[config.mk]
export PLATFORM = asap7
export DESIGN_NAME = pulse_freq_meter_32ch
export DESIGN_NICKNAME = d
export VERILOG_FILES = /design/src/rtl/pulse_freq_meter_32ch.sv
export SDC_FILE = /design/constraint.sdc
export NUM_CORES = 2
export LEC_CHECK = 0
export BUFFER_PORTS_ARGS = -buffer_cell BUFx2_ASAP7_75t_R
export CAP_MARGIN = 15
export CORE_MARGIN = 1
export CORE_UTILIZATION = 68
export CORNER = TC
export CTS_CLUSTER_DIAMETER = 15
export DETAILED_ROUTE_END_ITERATION = 12
export GPL_ROUTABILITY_DRIVEN = 0
export HOLD_SLACK_MARGIN = 6.0
export PLACE_DENSITY = 0.95
export SYNTH_ARGS = -nofsm -noshare
export SYNTH_HDL_FRONTEND = slang
export SYNTH_SLANG_ARGS = --single-unit
[constraint.sdc]
# times in ps, capacitances in fF
create_clock -name clk_20m_i -period 750 [get_ports clk_20m_i]
set_clock_uncertainty 10 [all_clocks]
set_input_delay 112.5 -clock clk_20m_i [delete_from_list [all_inputs] [get_ports clk_20m_i]]
set_output_delay 112.5 -clock clk_20m_i [all_outputs]
set_load 3 [all_outputs]
[src/rtl/pulse_freq_meter_32ch.sv]
// 32-channel rising-edge counter with a programmable gate window and a readable result bank.
// Optional FREQ_OVF_FLAG_EN: saturating counters plus a per-channel overflow flag output.
module pulse_freq_meter_32ch #(
    parameter int unsigned CH     = 32,
    parameter int unsigned CNT_W  = 24,
    parameter int unsigned GATE_W = 26,
    localparam int unsigned AW    = $clog2(CH)
) (
    input  logic              clk_20m_i,
    input  logic              rst_i,
    input  logic [CH-1:0]     pulse_in_i,
    input  logic              meas_en_i,
    input  logic [GATE_W-1:0] gate_cfg_i,
    output logic              busy_o,
    output logic              meas_done_o,
    input  logic [AW-1:0]     rd_addr_i,
    input  logic              rd_en_i,
    output logic [CNT_W-1:0]  rd_data_o,
    output logic              rd_valid_o
`ifdef FREQ_OVF_FLAG_EN
    ,
    output logic [CH-1:0]     ovf_flag_o
`endif
);

    typedef enum logic [1:0] {StIdle, StArm, StGate, StLatch} state_e;

    localparam logic [CNT_W-1:0] CntMax = '1;

    state_e             state_q, state_d;
    logic [CH-1:0]      prev_q;
    logic [CH-1:0]      edge_det;
    logic [GATE_W-1:0]  gate_cnt_q, gate_cnt_d;
    logic [CNT_W-1:0]   cnt_q    [CH];
    logic [CNT_W-1:0]   cnt_d    [CH];
    logic [CNT_W-1:0]   result_q [CH];
    logic [CNT_W-1:0]   rd_data_q;
    logic               rd_valid_q;

    assign edge_det = pulse_in_i & ~prev_q;

    always_comb begin
        state_d    = state_q;
        gate_cnt_d = gate_cnt_q;
        unique case (state_q)
            StIdle: begin
                if (meas_en_i) state_d = StArm;
            end
            StArm: begin
                // A zero gate length behaves as a single-cycle gate.
                gate_cnt_d = (gate_cfg_i == '0) ? '0 : gate_cfg_i - 1'b1;
                state_d    = StGate;
            end
            StGate: begin
                if (!meas_en_i) begin
                    state_d = StIdle;
                end else if (gate_cnt_q == '0) begin
                    state_d = StLatch;
                end else begin
                    gate_cnt_d = gate_cnt_q - 1'b1;
                end
            end
            StLatch: begin
                state_d = meas_en_i ? StArm : StIdle;
            end
            default: state_d = StIdle;
        endcase
    end

    always_comb begin
        for (int i = 0; i < CH; i++) begin
            cnt_d[i] = cnt_q[i];
            if (state_q == StArm) begin
                cnt_d[i] = '0;
            end else if (state_q == StGate && edge_det[i]) begin
`ifdef FREQ_OVF_FLAG_EN
                if (cnt_q[i] != CntMax) cnt_d[i] = cnt_q[i] + 1'b1;
`else
                cnt_d[i] = cnt_q[i] + 1'b1;
`endif
            end
        end
    end

    always_ff @(posedge clk_20m_i) begin
        if (rst_i) begin
            state_q    <= StIdle;
            prev_q     <= '0;
            gate_cnt_q <= '0;
            rd_data_q  <= '0;
            rd_valid_q <= 1'b0;
            for (int i = 0; i < CH; i++) begin
                cnt_q[i]    <= '0;
                result_q[i] <= '0;
            end
        end else begin
            state_q    <= state_d;
            prev_q     <= pulse_in_i;
            gate_cnt_q <= gate_cnt_d;
            rd_valid_q <= rd_en_i;
            // Non-blocking read of result_q gives the pre-latch value during LATCH.
            if (rd_en_i) rd_data_q <= result_q[rd_addr_i];
            for (int i = 0; i < CH; i++) begin
                cnt_q[i] <= cnt_d[i];
                if (state_q == StLatch) result_q[i] <= cnt_q[i];
            end
        end
    end

`ifdef FREQ_OVF_FLAG_EN
    logic [CH-1:0] sat_vec;
    logic [CH-1:0] ovf_acc_q, ovf_acc_d;
    logic [CH-1:0] ovf_flag_q;

    // A channel overflows when an edge arrives while its counter is already pinned at max.
    always_comb begin
        for (int i = 0; i < CH; i++) begin
            sat_vec[i] = (cnt_q[i] == CntMax);
        end
    end

    always_comb begin
        ovf_acc_d = ovf_acc_q;
        if (state_q == StArm) begin
            ovf_acc_d = '0;
        end else if (state_q == StGate) begin
            ovf_acc_d = ovf_acc_q | (edge_det & sat_vec);
        end
    end

    always_ff @(posedge clk_20m_i) begin
        if (rst_i) begin
            ovf_acc_q  <= '0;
            ovf_flag_q <= '0;
        end else begin
            ovf_acc_q <= ovf_acc_d;
            if (state_q == StLatch) ovf_flag_q <= ovf_acc_q;
        end
    end

    assign ovf_flag_o = ovf_flag_q;
`endif

    assign busy_o      = (state_q != StIdle);
    assign meas_done_o = (state_q == StLatch);
    assign rd_data_o   = rd_data_q;
    assign rd_valid_o  = rd_valid_q;

endmodule

==> out/results.ini <==
[route]
dr_total_vias=73894
ant_nets=0
wl_m3_mm=11.2
m2_length_mm=7.15
drtIter0Drc=2681
routedWlPerCell_um=2.67
firstDrtPassIters=7
wl_m4_mm=3.14
routed_wirelength_mm=22.4
via_per_inst=8.81
route.detailed.drc=0

[setup_path]
cp-end-kind=output port
critPathKind=flip-flop to output port
path_max_fanout=42
cp-start-kind=flip-flop
cp_data_required_time_ps=628
worst_ep_arrival_time_ps=456

[die]
initial_core_util_pct=68.6
die_h_um=42.0
die-width_um=42.0
die-area_um2=1770
ios=94
core_area_um2=1590
rows=147

[grt]
grt_max_degree=189
use_m3_pct=30.6
grt_usage_pct=14.6
grt_pass1_wl_mm=34.1
grt_pass1_vias=64668
m2_usage_pct=34.2
overflow=0
use_m4_pct=3.04
grt_most_used_layer=M2

[run]
cap_violations=0

[cells_and_area]
mostFrequentLayoutCell=DFFHQNx1
design_area_um2=1110
drive_gt1_share_pct=29.9
layout_common_cells=DFFHQNx1 (1620), NAND2x1 (1504), OA211x2 (1198), INVx1 (834), AND3x1 (445)
final_util_pct=70.2
insertedDiodeCount=0
area_growth_pct=2.20
nets=8020

[synth]
yosysSeqAreaShare_pct=43.4
syn_area_um2=1090
synth_top_area_share_pct=43.4
synth_fa_ha_area_share_pct=0
avgSynthCellArea_um2=0.132
synth_seq_cells=1621
synth_compound_area_share_pct=16.7
syn_nets=8316
ys_types=31
synth_area_leaders=DFFHQNx1 (43%), OA211x2 (13%), NAND2x1 (12%), BUFx2 (3.8%), AND3x1 (3.6%)
async_flop_share_pct=0
synth_simple_gate_area_share_pct=27.9
synth_comb_area_leader=simple AND/OR/NAND/NOR gates
yosysWarningCount=1
ys.flop_type=DFFHQNx1
yosysTopAreaCell=DFFHQNx1
syn_inst=8249
synth-xor-area-share_pct=4.66

[power]
peakVddDrop_v=0.00234
power-per-cell-area_nw_per_um2=4330
internal_power_mw=3.67
power_frac_comb_pct=7.5
p_sw_mw=1.15
p_clk_share_pct=37.6
p_sw_share_pct=23.8
p_leak_nw=1060
seq_power_share_pct=54.9

[sta]
setup_ws_ps=172
fin_hold_ws_ps=22.1
max_freq_mhz=1730
period_needed_ps=578
worstMarginPinSlew_ps=330
finalSetupTns_ps=0
drv_slew=47
rsz0062_at_grt=no
finalSetupViolCount=0
period_share_pct=77.1
relSlewSlack_pct=-3.13
hold_viol=0

[clock_network]
clk_latency_ps=118
ctsResizeCount=0
clkSinkCount=1621
cts_tree=built
path_clk_slew_ps=21
clock_path_buffers=3
root_buffer=BUFx8
cts_max_level=3
numCtsBuffers=83

[outcome]
status=complete, but fails checks
violations=max-slew violations

[worst_hold_path]
min-delay-path-class=primary input to flip-flop

[place]
hpwl_mm=15.2
place_ws_ps=231
port_buffers=93
place_area_um2=1070

## final timing paths
kind              slack, ps               end          start  cells after the start
hold reg to reg          50     cnt_q[1][357]  cnt_q[1][357]                      1
setup / recovery        172       meas_done_o     state_q[0]                      3
hold / removal           22         prev_q[6]  pulse_in_i[6]                      3
setup reg to reg        218  result_q[28][13]     state_q[0]                      5
## timing repair
action / in CTS / in global routing
setup buffers: 0 / 0
hold buffers: 32 / 0
endpoints found under the hold margin: 32 / 0
## routing by layer
layer / up-vias / part of all wire [%]
M1: 27701 / -
M3: 5813 / 50
M5: 4 / 3.8
M2: 39890 / 32
M6: 0 / 0.013
M4: 486 / 14
M7: - / 0
## power by group through the flow
stage               clock network, mW  registers [mW]  logic (mW)
floorplan                           0            2.73       0.293
global placement                    0            2.74       0.343
detailed placement                  0            2.74       0.347
CTS                              1.80            2.65       0.352
global route                     1.87            2.64       0.373
finish                           1.81            2.64       0.362
## critical path, stage by stage (launching register included)
cell	delay, ps
DFFHQNx1	89
OR2x2	85
INVx4	87
BUFx2	54
## sequential cells by signal, indices dropped and copies added, names as in the netlist
register and flops:
state_q 2, rd_valid_o 1, result_q 768, gate_cnt_q 26, prev_q 32, rd_data_o 24
cnt_q 768
## synth_stat cells, types with 16 or more instances
master and n:
AND2x2 329, AND3x1 445, AO21x1 56, AOI21x1 19, AOI221x1 25, BUFx2 564, BUFx3 16, DFFHQNx1 1621
INVx1 836, NAND2x1 1504, NOR2x1 48, OA211x2 1198, OA21x2 19, OAI21x1 205, OR2x2 177, OR3x1 328
OR4x1 232, OR5x1 256, XNOR2x2 172, XOR2x2 143
## stage by stage
stage	total power [mW]	std cells
detailed placement	3.08	8201
global route	4.88	8387
CTS	4.80	8384
finish	4.82	8387
floorplan	3.02	8249
global placement	3.08	8201
## cell type report
type / count / area [µm²]
inverter: 837 / 36.8
fill: 6479 / 473
clock buffer: 124 / 32.0
clock inverter: 27 / 3.91
tap: 368 / 10.7
multi-input combinational: 5209 / 537
sequential: 1621 / 473
timing repair buffer: 201 / 19.9
## logic make-up after synthesis
logic type	count (synthesis)
buffers and inverters	1419
XOR/XNOR	316
AND/OR/NAND/NOR	3342
AO/OA/AOI/OAI	1551
flip-flops	1621
Note: power is estimated with default switching activity, not from simulation.
